**src/rtl/hazard_ctrl.sv**
```systemverilog
// Pipeline hazard and stall controller for the 5-stage RISC-V core.
// Drives per-stage pipeline-register enables and flushes plus the PC redirect,
// remembers a redirect that resolves while the I-cache is still fetching a
// wrong-path line, and keeps saturating stall statistics.
module hazard_ctrl #(
    parameter logic [6:0] LOAD_OP = 7'b0000011,
    parameter int         CNT_W   = 16
) (
    input  logic             clk,
    input  logic             rst,
    input  logic [6:0]       opcode_EXE,
    input  logic [4:0]       write_addr_EXE,
    input  logic             RF_write_EXE,
    input  logic [4:0]       Read_addr_1_ID,
    input  logic [4:0]       Read_addr_2_ID,
    input  logic             rs2_used_ID,
    input  logic             redirect_EXE,
    input  logic [31:0]      redirect_target,
    input  logic             Icache_stall,
    input  logic             Dcache_stall,
    output logic             PC_en,
    output logic             IF_ID_en,
    output logic             ID_EXE_en,
    output logic             EXE_MEM_en,
    output logic             MEM_WB_en,
    output logic             IF_ID_flush,
    output logic             ID_EXE_flush,
    output logic             pc_redirect,
    output logic [31:0]      pc_target,
    output logic [CNT_W-1:0] istall_cnt,
    output logic [CNT_W-1:0] dstall_cnt,
    output logic [CNT_W-1:0] lu_cnt
);

    typedef enum logic {
        RUN        = 1'b0,
        REDIR_PEND = 1'b1
    } state_e;

    state_e           state_q, state_d;
    logic [31:0]      pend_target_q, pend_target_d;
    logic [CNT_W-1:0] istall_cnt_q, istall_cnt_d;
    logic [CNT_W-1:0] dstall_cnt_q, dstall_cnt_d;
    logic [CNT_W-1:0] lu_cnt_q, lu_cnt_d;
    logic             lu;
    logic             lu_fire;

    // Load whose result the ID instruction needs before forwarding can supply it.
    assign lu = (opcode_EXE == LOAD_OP) && RF_write_EXE && (write_addr_EXE != 5'd0) &&
                ((write_addr_EXE == Read_addr_1_ID) ||
                 (rs2_used_ID && (write_addr_EXE == Read_addr_2_ID)));

    // The pending target is only meaningful while waiting out the I-cache miss.
    assign pc_target = (state_q == REDIR_PEND) ? pend_target_q : redirect_target;

    // Hazard priority resolution: next state and combinational stage controls.
    always_comb begin
        // NOTE: every output of this block gets a default first, so no path leaves a latch.
        PC_en         = 1'b1;
        IF_ID_en      = 1'b1;
        ID_EXE_en     = 1'b1;
        EXE_MEM_en    = 1'b1;
        MEM_WB_en     = 1'b1;
        IF_ID_flush   = 1'b0;
        ID_EXE_flush  = 1'b0;
        pc_redirect   = 1'b0;
        lu_fire       = 1'b0;
        state_d       = state_q;
        pend_target_d = pend_target_q;

        if (!rst) begin
            // Hold the whole pipeline quiet and drop any pending redirect.
            PC_en         = 1'b0;
            IF_ID_en      = 1'b0;
            ID_EXE_en     = 1'b0;
            EXE_MEM_en    = 1'b0;
            MEM_WB_en     = 1'b0;
            state_d       = RUN;
            pend_target_d = '0;
        end else if (Dcache_stall) begin
            // Full freeze; a redirect in EXE is re-evaluated once MEM releases.
            PC_en      = 1'b0;
            IF_ID_en   = 1'b0;
            ID_EXE_en  = 1'b0;
            EXE_MEM_en = 1'b0;
            MEM_WB_en  = 1'b0;
        end else begin
            unique case (state_q)
                RUN: begin
                    if (redirect_EXE && !Icache_stall) begin
                        pc_redirect  = 1'b1;
                        IF_ID_flush  = 1'b1;
                        ID_EXE_flush = 1'b1;
                    end else if (redirect_EXE) begin
                        // Fetch is busy on a wrong-path line; park the target.
                        PC_en         = 1'b0;
                        IF_ID_flush   = 1'b1;
                        ID_EXE_flush  = 1'b1;
                        pend_target_d = redirect_target;
                        state_d       = REDIR_PEND;
                    end else if (Icache_stall || lu) begin
                        // Front end holds, a bubble enters EXE, back end drains.
                        PC_en        = 1'b0;
                        IF_ID_en     = 1'b0;
                        ID_EXE_flush = 1'b1;
                        lu_fire      = !Icache_stall;
                    end
                end
                REDIR_PEND: begin
                    // EXE holds only bubbles here, so redirect_EXE and lu are ignored.
                    IF_ID_flush = 1'b1;
                    if (Icache_stall) begin
                        PC_en = 1'b0;
                    end else begin
                        pc_redirect = 1'b1;
                        state_d     = RUN;
                    end
                end
                default: state_d = RUN;
            endcase
        end
    end

    // Saturating next values for the stall statistics.
    always_comb begin
        istall_cnt_d = istall_cnt_q;
        dstall_cnt_d = dstall_cnt_q;
        lu_cnt_d     = lu_cnt_q;
        if (Dcache_stall && (dstall_cnt_q != '1)) begin
            dstall_cnt_d = dstall_cnt_q + CNT_W'(1);
        end
        if (Icache_stall && !Dcache_stall && (istall_cnt_q != '1)) begin
            istall_cnt_d = istall_cnt_q + CNT_W'(1);
        end
        if (lu_fire && (lu_cnt_q != '1)) begin
            lu_cnt_d = lu_cnt_q + CNT_W'(1);
        end
    end

    // State, pending target and counters, cleared by synchronous reset.
    always_ff @(posedge clk) begin
        // NOTE: sequential state uses non-blocking assignments so all registers update together.
        if (!rst) begin
            // NOTE: these are plain registers, not a memory, so every one of them is reset.
            state_q       <= RUN;
            pend_target_q <= '0;
            istall_cnt_q  <= '0;
            dstall_cnt_q  <= '0;
            lu_cnt_q      <= '0;
        end else begin
            state_q       <= state_d;
            pend_target_q <= pend_target_d;
            istall_cnt_q  <= istall_cnt_d;
            dstall_cnt_q  <= dstall_cnt_d;
            lu_cnt_q      <= lu_cnt_d;
        end
    end

    assign istall_cnt = istall_cnt_q;
    assign dstall_cnt = dstall_cnt_q;
    assign lu_cnt     = lu_cnt_q;

endmodule
```
**config.mk**
```make
export PLATFORM = ihp-sg13g2
export DESIGN_NAME = hazard_ctrl
export DESIGN_NICKNAME = d
export VERILOG_FILES = /design/src/rtl/hazard_ctrl.sv
export SDC_FILE = /design/constraint.sdc
export NUM_CORES = 1
export LEC_CHECK = 0
export ABC_AREA = 1
export BUFFER_PORTS_ARGS = -buffer_cell sg13g2_buf_2
export CAP_MARGIN = 20
export CORE_ASPECT_RATIO = 1.25
export CORE_MARGIN = 20
export CORE_UTILIZATION = 45
export DETAILED_ROUTE_END_ITERATION = 10
export GPL_ROUTABILITY_DRIVEN = 0
export GPL_TIMING_DRIVEN = 0
export PLACE_DENSITY = 0.71
export SYNTH_ARGS = -nofsm -noshare
export SYNTH_HDL_FRONTEND = slang
export SYNTH_SLANG_ARGS = --single-unit
```
**constraint.sdc**
```tcl
create_clock -name clk -period 4.9 [get_ports clk]
set_input_delay 0.49 -clock clk [delete_from_list [all_inputs] [get_ports clk]]
set_output_delay 0.49 -clock clk [all_outputs]
set_load 0.02 [all_outputs]
```
======== Word level (Yosys, flattened, before mapping) ========
Index checks and enable logic that the tools add are counted.
operators by class
  $add $sub $neg .......................... 3
  reduce and logical (&&, ||, !) cells .... 15
  bitwise gates (word level) .............. 3
  equality and inequality tests ........... 6
  multiplexer cells ....................... 39
operator list
  kind                                            count
  adder 16 x 1 -> 16 bit (second input constant)  3
  inequality test 16 bit (second input constant)  3
  2-to-1 mux 1 bit                                34
  2-to-1 mux 32 bit                               1
  == test 5 bit                                   2
  logical AND 1 bit                               9
  one-hot mux 1 bit (2 select lines)              4
  == test 7 x 2 -> 1 bit (second input constant)  1
  nonzero test 5 bit                              1
  AND reduction 4 bit                             1
  NOT 1 bit                                       3
  logical NOT 1 bit                               2
  logical OR 1 bit                                2
word-level totals
  word-level logic and storage cells ...... 71
  register bits after elaboration ......... 81
  output and inout bits ................... 88
  input bits .............................. 61

======== Depth between registers and ports, before layout ========
Gate-level depths: netlist of the first run.
  word-level depth ........................ 12
  depth in mapped cells ................... 16
  gate-level depth less buffers ........... 15

======== Worst setup path before layout of the first run ========
Ideal clock, no wire load.
  path kind ............................... input to output
  start point ............................. input port rst
  end point ............................... output port PC_en
  stages on the path ...................... 8
  buffers on the path ..................... 1
  required time ........................... 4.410 ns
  arrival ................................. 1.553 ns
  slack ................................... 2.857 ns
  cell sequence ........................... buf_1 -> inv_2 -> nor2_1 -> inv_1 -> nor2_1 -> inv_1 -> nor2_1 -> nand2b_1
on the way
  longest elaborated chain between the ends .. 1
ends and longest elaborated chain
  element           line  RTL
  start, declared   10    input logic rst,
  2-to-1 mux 1 bit  71    if (!rst) begin
  end, declared     21    output logic PC_en,
Every way passes these cells.

======== Worst setup path in the final report of the first run ========
  start point ............................. register istall_cnt_q[1] (netlist: istall_cnt[1])
  end point ............................... register istall_cnt_q[6] (netlist: istall_cnt[6])
on the way
  longest elaborated chain between the ends .. 2
  elaborated cells on any way between the ends .. 3
  those cells by class .................... add/sub: 1; eq/ne: 1; reduce/logical: 1
ends and longest elaborated chain
  element                                                         line  RTL
  start, declared                                                 42    logic [CNT_W-1:0] istall_cnt_q, istall_cnt_d;
  start signal, assigned                                          153   istall_cnt_q <= istall_cnt_d;
  branches (longest 2 deep; another with adder 16 x 1 -> 16 bit)  -
Parallel ways; which one is timed is not known.
A chain may end at the register's enable or synchronous reset.

==> metrics.yaml, run 1 <==
sta:
  relSlewSlack_pct: 85.0
  setup_ws_ps: 2850
  period_share_pct: 41.9
  worst_pin_slew_ps: 375
  hold_viol: 0
  setup_tns_ps: 0
  fin_crit_ps: 2050
  setup_viol: 0
  maxSlewViolCount: 0
  rsz0062_at_grt: "false"
  hold_ws_ps: 289
  fmax_mhz: 487
  skew_ps: 8.41
  drv_fanout: 1
min_path:
  min_path_type: "reg2reg"
cts:
  clock-sinks: 81
  cts_hold_buf: 0
  cts_resized: 0
  post-cts-setup-buffers: 0
  insertion_delay_ps: 300
  cts_max_path_buffers: 2
  cts_root_buffer: "buf_8"
  numCtsBuffers: 17
  cts_max_level: 4
  cts_tree: "done"
  clkTransAtPathRegs_ps: 30
detailed_routing:
  route.metal4.wl_um: 332
  drt_pass1_iterations: 4
  wl_per_cell_um: 23.1
  drt-metal2-wl_um: 11700
  routed_via_density: 5.15
  antenna_left: 0
  routed_wl_um: 20100
  drtIter0Drc: 191
  vias: 4479
  drc: 0
  metal3_length_um: 8030
yosys:
  synth_cells: 583
  synth_area_leaders: "dfrbpq_1 48%, a21oi_1 11%, nor2_1 6.6%, inv_1 5.2%, nand2_1 5.2%"
  yosysSeqAreaShare_pct: 48.0
  syn_area_um2: 8260
  synth.most_common_cell: "a21oi_1"
  yosys_most_used_dff: "dfrbpq_1"
  synth_common_cells: "99 x a21oi_1, 81 x dfrbpq_1, 79 x inv_1"
  yosysUniqueCellTypes: 31
  synth.avg_cell_area_um2: 14.2
  ys.warnings.count: 1
  netlist.top_cell.by_area: "dfrbpq_1"
  synth_seq_cells: 81
  synth.top_cell.area_share_pct: 48.0
worst_setup_path:
  startpoint_type: "flop"
  cp_num_buf_inv: 3
  cp_slowest_cell: "nand4_1"
  crit_path_max_incr_delay_ps: 270
  crit_fanout: 8
  crit_chain: "nand2_2, nor3_2, nand4_1, nor3_2, nand4_1, nor3_2, nand3_1, buf_4, buf_16, buf_1, nand3_1, nand2_1, nor2_1"
  crit_path_end_kind: "flop"
  crit_top_cell: "nor3_2"
  worstSetupPathType: "reg2reg"
  crit_family: "simple AND/OR/NAND/NOR gates"
  arrival_ps: 2210
  worst_ep_required_time_ps: 5060
grt:
  grt-ovfl-total: 0
  grt_first_pass_wirelength_um: 30400
  antenna_found_initial: 0
  grt_pass1_vias: 4522
  grt_max_degree: 17
  grt.total_usage_pct: 8.81
power_and_ir_drop:
  power_density_nw_per_um2: 159
  p_int_w: 0.00146
  max-vdd-ir-drop_mv: 2.33
  comb_power_share_pct: 7.6
  power_switching_w: 0.000316
  swShare_pct: 17.7
  p_leak_nw: 476
  clockPowerShare_pct: 40.6
  p_seq_share_pct: 51.7
floorplan:
  die_h_um: 191
  fp-row-count: 39
  dieArea_um2: 30900
  start_util_pct: 46.3
  taps: 0
  chipWidth_um: 161
  core_area_um2: 17800
  io_pins: 149
placed_design:
  dp_hpwl_um: 16600
  portBuffers: 146
  dp_worst_setup_slack_ps: 2700
  place_inst: 837
finish:
  final_cells: 869
  area_delta_synth_final_pct: 35.6
  drive_gt1_share_pct: 22.8
  final_net_count: 917
  insertedDiodeCount: 0
job:
  cap_violations: 0
outcome:
  violations: "max-fanout violations"
  status: "finished, violations left"
==> state kept, by name (all words and copies together) (netlist names) <==
name / cells
dstall_cnt: 16
pend_target_q: 32
state_q: 1
lu_cnt: 16
istall_cnt: 16
==> logic make-up after synthesis <==
logic type | count (synthesis) | synth area share [%]
compound gates | 142 | 16.1
xor+xnor | 19 | 3.34
buf+inv | 116 | 9.64
flops | 81 | 48.0
other cells | 1 | 0.0879
simple gates | 224 | 22.8
==> tightest hold or removal path: cells and delay by family (launching register included) <==
kind,cells,cell delay (ps)
flops,1,170
buf+inv,1,40
compound gates,1,50
==> cell type report <==
| class | count | area [um2] |
|---|---|---|
| fill | 967 | 6630 |
| sequential | 81 | 3970 |
| multi-input combinational | 385 | 3490 |
| timing repair buffer | 174 | 1530 |
| clock buffer | 17 | 749 |
| tie | 81 | 588 |
| inverter | 82 | 455 |
| buffer | 34 | 341 |
| clock inverter | 15 | 81.6 |
==> per-layer routing <==
layer / GRT usage [%] / vias up / part of all wire, %
Metal1: - / 2430 / -
Metal2: 24.5 / 1980 / 58
Metal3: 12.3 / 69 / 40
Metal4: 0 / 0 / 1.7
Metal5: 0 / - / 0
==> power groups by stage <==
stage / clock network [W] / logic [W] / registers, W
floorplan: 0 / 0.0000716 / 0.000930
global placement: 0 / 0.000127 / 0.000929
detailed placement: 0 / 0.000134 / 0.000929
CTS: 0.000735 / 0.000135 / 0.000921
global route: 0.000763 / 0.000150 / 0.000921
finish: 0.000723 / 0.000136 / 0.000921
==> cells in the final DEF, fill, tap and decap left out <==
master    synthesis  routed
nand2b_1          3       3
inv_4             1       1
nor2b_1           9       9
a21oi_1          99      99
nor2_1           75      75
nand4_1           8       8
xnor2_1          13      13
nor3_1           14      14
buf_8             1       2
inv_1            79      94
buf_2             2     148
inv_2             2       2
buf_4             5       5
nand2_2           6       6
dfrbpq_1         81      81
and2_1            2       2
o21ai_1          36      36
nand3_1          31      31
and3_1            1       1
a221oi_1          1       1
nor3_2            6       6
nor4_1            3       3
buf_16            1      17
nor2_2            4       4
nand2_1          59      59
buf_1            25      53
nor2b_2           1       1
tiehi             1      81
a21oi_2           6       6
xor2_1            6       6
nand3b_1          2       2
==> metrics by stage <==
stage	power (W)	area [um2]	utilization (%)
2_1_floorplan	0.00100	8840	-
6_report	0.00178	11200	62.8
3_5_place_dp	0.00106	10400	58.1
3_3_place_gp	0.00106	10200	57.0
4_1_cts	0.00179	11200	62.8
5_1_grt	0.00183	11200	62.8
==> final timing paths <==
kind / cells past startpoint / from / slack (ps) / endpoint
worst min-delay path: 2 / pend_target_q[4] / 290 / pend_target_q[4]
worst max-delay path: 13 / istall_cnt[1] / 2850 / istall_cnt[6]
worst min register to register: 2 / pend_target_q[4] / 290 / pend_target_q[4]
worst max register to register: 13 / istall_cnt[1] / 2850 / istall_cnt[6]
No activity file was read; power rests on OpenSTA's default activity.
==> run 2, diff against run 1 <==
ABC_AREA = 0   (was 1)
clock period = 2.1 ns   (was 4.9 ns; I/O delays follow)
==> metrics.yaml, run 2 <==
worst_setup_path:
  startpoint_type: "flop"  # unchanged
  crit_fanout: 8  # unchanged
  worstSetupPathType: "reg2out"  # was reg2reg
  worst_ep_required_time_ps: 1890  # was 5060 ps
  arrival_ps: 1520  # was 2210 ps
  crit_path_end_kind: "output port"  # was flop
sta:
  fmax_mhz: 577
  drv_fanout: 1  # unchanged
  setup_tns_ps: 0  # unchanged
  setup_ws_ps: 367  # was 2850 ps
  maxSlewViolCount: 0  # unchanged
  hold_viol: 0  # unchanged
  worst_pin_slew_ps: 364  # was 375 ps
  rsz0062_at_grt: "false"  # unchanged
  period_share_pct: 82.5
  skew_ps: 4.01  # was 8.41 ps
  fin_crit_ps: 1730
  hold_ws_ps: 94.3  # was 289 ps
  relSlewSlack_pct: 85.5  # was 85.0%
  setup_viol: 0  # unchanged
min_path:
  min_path_type: "in2reg"  # was reg2reg
yosys:
  yosys_most_used_dff: "dfrbpq_1"  # unchanged
  synth_cells: 525  # was 583
  synth.avg_cell_area_um2: 16.1  # was 14.2 um2
  netlist.top_cell.by_area: "dfrbpq_1"  # unchanged
  synth_seq_cells: 81  # unchanged
  synth.most_common_cell: "dfrbpq_1"  # was a21oi_1
  ys.warnings.count: 1  # unchanged
  syn_area_um2: 8430  # was 8260 um2
  synth_area_leaders: "dfrbpq_1 47%, mux2_1 9.3%, a21oi_1 5.1%, nand2_1 4.5%, nor2_1 4.5%"  # was dfrbpq_1 48%, a21oi_1 11%, nor2_1 6.6%, inv_1 5.2%, nand2_1 5.2%
  synth_common_cells: "81 x dfrbpq_1, 52 x nand2_1, 52 x nor2_1"  # was 99 x a21oi_1, 81 x dfrbpq_1, 79 x inv_1
  synth.top_cell.area_share_pct: 47.1  # was 48.0%
  yosysUniqueCellTypes: 31  # unchanged
  yosysSeqAreaShare_pct: 47.1  # was 48.0%
finish:
  top_register: "pend_target_q"  # unchanged
  layout_commonest_cell: "buf_2"  # unchanged
  insertedDiodeCount: 0  # unchanged
  design_area_um2: 11400  # was 11200 um2
  area_delta_synth_final_pct: 34.7  # was 35.6%
  final_cells: 809  # was 869
  final_net_count: 857  # was 917
  largest_register_ffs: 32  # unchanged
  drive_gt1_share_pct: 21.0  # was 22.8%
  layout_common_cells: "148 x buf_2, 81 x dfrbpq_1, 81 x tiehi"  # was 148 x buf_2, 99 x a21oi_1, 94 x inv_1
cts:
  cts_resized: 0  # unchanged
  clock-sinks: 81  # unchanged
  post-cts-setup-buffers: 0  # unchanged
  numCtsBuffers: 17  # unchanged
  cts_hold_buf: 0  # unchanged
  cts_max_path_buffers: 2  # unchanged
  clkTransAtPathRegs_ps: 30  # about the same
  cts_tree: "done"  # unchanged
  cts_root_buffer: "buf_8"  # unchanged
  insertion_delay_ps: 290  # was 300 ps
  cts_max_level: 4  # unchanged
detailed_routing:
  drtIter0Drc: 298  # was 191
  routed_via_density: 5.44  # was 5.15
  routed_wl_um: 19500  # was 20100 um
  antenna_left: 0  # unchanged
  drc: 0  # unchanged
  drt_pass1_iterations: 4  # unchanged
  vias: 4397  # was 4479
  wl_per_cell_um: 24.2  # was 23.1 um
power_and_ir_drop:
  p_seq_share_pct: 51.9  # was 51.7%
  p_int_w: 0.00341  # was 0.00146 W
  p_leak_nw: 471  # was 476 nW
  power_switching_w: 0.000691  # was 0.000316 W
  swShare_pct: 16.8  # was 17.7%
  comb_power_share_pct: 7.3  # was 7.6%
  clockPowerShare_pct: 40.8  # was 40.6%
  max-vdd-ir-drop_mv: 6.24  # was 2.33 mV
  power_density_nw_per_um2: 362  # was 159 nW/um2
floorplan:
  io_pins: 149  # unchanged
  chipWidth_um: 162  # was 161 um
  taps: 0  # unchanged
  start_util_pct: 46.9  # was 46.3%
  dieArea_um2: 31300  # was 30900 um2
  fp-row-count: 39  # unchanged
  die_h_um: 193  # was 191 um
  core_area_um2: 18000  # was 17800 um2
placed_design:
  dp_hpwl_um: 16200  # was 16600 um
  place_inst: 777  # was 837
  portBuffers: 146  # unchanged
  dp_worst_setup_slack_ps: 328  # was 2700 ps
  placed_area_um2: 10500  # was 10400 um2
outcome:
  violations: "max-fanout violations"  # unchanged
  status: "finished, violations left"  # unchanged
job:
  cap_violations: 0  # unchanged
grt:
  grt-ovfl-total: 0  # unchanged
  grt_pass1_vias: 4404  # was 4522
  grt.total_usage_pct: 8.54  # was 8.81%
  grt_max_degree: 17  # unchanged
  antenna_found_initial: 0  # unchanged
  grt_first_pass_wirelength_um: 29900  # was 30400 um
run 2: cell types whose count changed after synthesis, moves of 12 or more:
cell	change
mux2_1	+43
o21ai_1	-23
a21oi_1	-52
inv_1	-58
nand2b_1	+32
nor4_1	+18
nor2_1	-23
nand3_1	-12
run 2: stage by stage:
stage / total power [W] / utilization (%)
after global routing: 0.00423 / 63.2
after detailed placement: 0.00245 / 58.6
after floorplan: 0.00231 / -
after CTS: 0.00414 / 63.2
after global placement: 0.00243 / 57.5
final: 0.00411 / 63.2
run 2: cell type report:
cell class,instances,area (um2)
buffer,36,279
clock buffer,17,749
clock inverter,15,81.6
fill,960,6620
inverter,21,114
multi-input combinational,386,4060
sequential,81,3970
tie,81,588
timing repair buffer,172,1510
run 2: critical path: stages (launching register included):
cell and delay (ps):
dfrbpq_1 170, buf_2 90, buf_1 200, buf_1 180, buf_1 260, mux2_1 230, buf_2 110
run 2: cells by family after synthesis:
kind of cell / Yosys count / share of synthesized area [%]
compound gates: 67 / 7.58
buf+inv: 57 / 4.67
simple gates: 250 / 26.9
mux: 43 / 9.26
other cells: 1 / 0.0861
xor+xnor: 26 / 4.48
flops: 81 / 47.1
run 2: worst paths after layout:
| kind | start | to | slack [ps] | cells after the start |
|---|---|---|---|---|
| min | redirect_target[3] | pend_target_q[3] | 90 | 3 |
| max reg2reg | state_q | lu_cnt[2] | 500 | 8 |
| min reg2reg | pend_target_q[6] | pend_target_q[6] | 310 | 2 |
| max | state_q | pc_target[28] | 370 | 6 |
run 2: power by group through the flow:
stage	Combinational, W	Clock, W	Sequential (W)
4_1_cts	0.000302	0.00170	0.00213
5_1_grt	0.000329	0.00177	0.00213
2_1_floorplan	0.000166	0	0.00215
3_3_place_gp	0.000283	0	0.00215
3_5_place_dp	0.000301	0	0.00215
6_report	0.000301	0.00167	0.00213
run 2: metal layers:
layer / routed length [um] / up-vias / global-route usage (%)
Metal1: - / 2349 / -
Metal2: 10500 / 1965 / 22.1
Metal3: 8610 / 83 / 13.1
Metal4: 433 / 0 / 0.0589
Metal5: 0 / - / 0
==> run 3, diff against run 2 <==
PLACE_DENSITY = 0.74   (was 0.71)
clock period = 1.5 ns   (was 2.1 ns; I/O delays follow)
==> metrics.yaml, run 3 (same netlist as run 2, synthesis figures left out) <==
worst_setup_path:
  crit_path_end_kind: "flop"  # was output port
  arrival_ps: 1580  # was 1520 ps
  crit_fanout: 8  # unchanged
  worst_ep_required_time_ps: 1650  # was 1890 ps
  startpoint_type: "flop"  # unchanged
  worstSetupPathType: "reg2reg"  # was reg2out
sta:
  fmax_mhz: 699
  relSlewSlack_pct: 86.9  # was 85.5%
  worst_pin_slew_ps: 328  # was 364 ps
  period_share_pct: 95.4
  hold_viol: 0  # unchanged
  rsz0062_at_grt: "false"  # unchanged
  setup_viol: 0  # unchanged
  skew_ps: 3.29  # was 4.01 ps
  setup_ws_ps: 69.5  # was 367 ps
  maxSlewViolCount: 0  # unchanged
  drv_fanout: 1  # unchanged
  fin_crit_ps: 1430
grt:
  grt_pass1_vias: 4506  # was 4404
  grt_first_pass_wirelength_um: 30400  # was 29900 um
  grt_max_degree: 17  # unchanged
  grt.total_usage_pct: 8.62  # was 8.54%
  grt-ovfl-total: 0  # unchanged
  antenna_found_initial: 0  # unchanged
detailed_routing:
  routed_wl_um: 19900  # was 19500 um
  drtIter0Drc: 225  # was 298
  routed_via_density: 5.44  # about the same
  antenna_left: 0  # unchanged
  vias: 4436  # was 4397
  wl_per_cell_um: 24.4  # was 24.2 um
  drt_pass1_iterations: 4  # unchanged
  drc: 0  # unchanged
power_and_ir_drop:
  power_switching_w: 0.000979  # was 0.000691 W
  p_total_w: 0.00576  # was 0.00411 W
  clockPowerShare_pct: 40.8  # about the same
  power_density_nw_per_um2: 499  # was 362 nW/um2
  p_seq_share_pct: 51.8  # was 51.9%
  p_leak_nw: 466  # was 471 nW
  p_int_w: 0.00478  # was 0.00341 W
  max-vdd-ir-drop_mv: 10.7  # was 6.24 mV
  swShare_pct: 17.0  # was 16.8%
  comb_power_share_pct: 7.5  # was 7.3%
finish:
  largest_register_ffs: 32  # unchanged
  final_net_count: 864  # was 857
  top_register: "pend_target_q"  # unchanged
  layout_commonest_cell: "buf_2"  # unchanged
  layout_common_cells: "154 x buf_2, 81 x dfrbpq_1, 81 x tiehi"  # was 148 x buf_2, 81 x dfrbpq_1, 81 x tiehi
  area_delta_synth_final_pct: 36.9  # was 34.7%
  drive_gt1_share_pct: 23.2  # was 21.0%
  insertedDiodeCount: 0  # unchanged
floorplan:
  taps: 0  # unchanged
  core_area_um2: 18000  # unchanged
  start_util_pct: 46.9  # unchanged
  die_h_um: 193  # unchanged
  fp-row-count: 39  # unchanged
  dieArea_um2: 31300  # unchanged
  io_pins: 149  # unchanged
  chipWidth_um: 162  # unchanged
cts:
  cts_root_buffer: "buf_8"  # unchanged
  numCtsBuffers: 17  # unchanged
  insertion_delay_ps: 290  # about the same
  clkTransAtPathRegs_ps: 30  # about the same
  cts_max_level: 4  # unchanged
  cts_max_path_buffers: 2  # unchanged
  cts_hold_buf: 0  # unchanged
  cts_tree: "done"  # unchanged
  clock-sinks: 81  # unchanged
job:
  cap_violations: 0  # unchanged
placed_design:
  dp_worst_setup_slack_ps: -220  # was 328 ps
  portBuffers: 146  # unchanged
  dp_hpwl_um: 16200  # about the same
min_path:
  min_path_type: "in2reg"  # unchanged
outcome:
  status: "finished, violations left"  # unchanged
  violations: "max-fanout violations"  # unchanged
-- run 3: critical path: stages, from the launching register on --
cell	delay, ps
dfrbpq_1	170
buf_2	90
buf_4	100
or4_1	250
or2_1	120
buf_1	90
buf_4	110
or4_1	200
a221oi_1	150
-- run 3: repair_timing --
item / in CTS / in global routing
pin swaps: 1 / 6
endpoints found under the setup margin: 36 / 47
setup buffers: 2 / 5
resized for setup: 10 / 12
endpoints found under the hold margin: 0 / 0
cloned: 0 / 0
-- run 3: path summary, 6_finish.rpt --
check	from	end	slack, ps	cells past startpoint
worst min-delay path	redirect_target[21]	pend_target_q[21]	40	3
worst max register to register	state_q	lu_cnt[14]	70	8
worst min register to register	pend_target_q[6]	pend_target_q[6]	300	2
worst max-delay path	state_q	lu_cnt[14]	70	8
-- run 3: metal layers --
layer | routed length, um | vias to the layer above | global-route usage, %
Metal5 | 0 | - | 0
Metal3 | 8380 | 89 | 12.5
Metal2 | 11100 | 1988 | 23.3
Metal4 | 428 | 0 | 0
Metal1 | - | 2359 | -
-- run 3: power by group through the flow --
stage | combinational, W | sequential (W) | clock (W)
finish | 0.000430 | 0.00298 | 0.00235
global route | 0.000470 | 0.00298 | 0.00247
CTS | 0.000425 | 0.00298 | 0.00238
detailed placement | 0.000421 | 0.00301 | 0
global placement | 0.000394 | 0.00301 | 0
floorplan | 0.000232 | 0.00301 | 0
-- run 3: layout make-up --
| class | instances | area (um2) |
|---|---|---|
| multi-input cells | 386 | 4160 |
| repair buffers | 179 | 1600 |
| inverters | 21 | 114 |
| plain buffers | 36 | 281 |
| flip-flops and latches | 81 | 3970 |
| clock buffers | 17 | 749 |
| fillers | 928 | 6430 |
| tie cells | 81 | 588 |
| clock inverters | 15 | 81.6 |
-- run 3: metrics by stage --
stage,std cells,instance area [um2],hold slack (ps),util (%),setup TNS [ps]
2_1_floorplan,605,9010,256,-,0
3_3_place_gp,751,10300,293,57.5,-18.6
3_5_place_dp,777,10500,295,58.6,-5880
4_1_cts,811,11400,15.3,63.6,0
5_1_grt,816,11500,17.9,64.2,0
6_report,816,11500,37.4,64.2,0
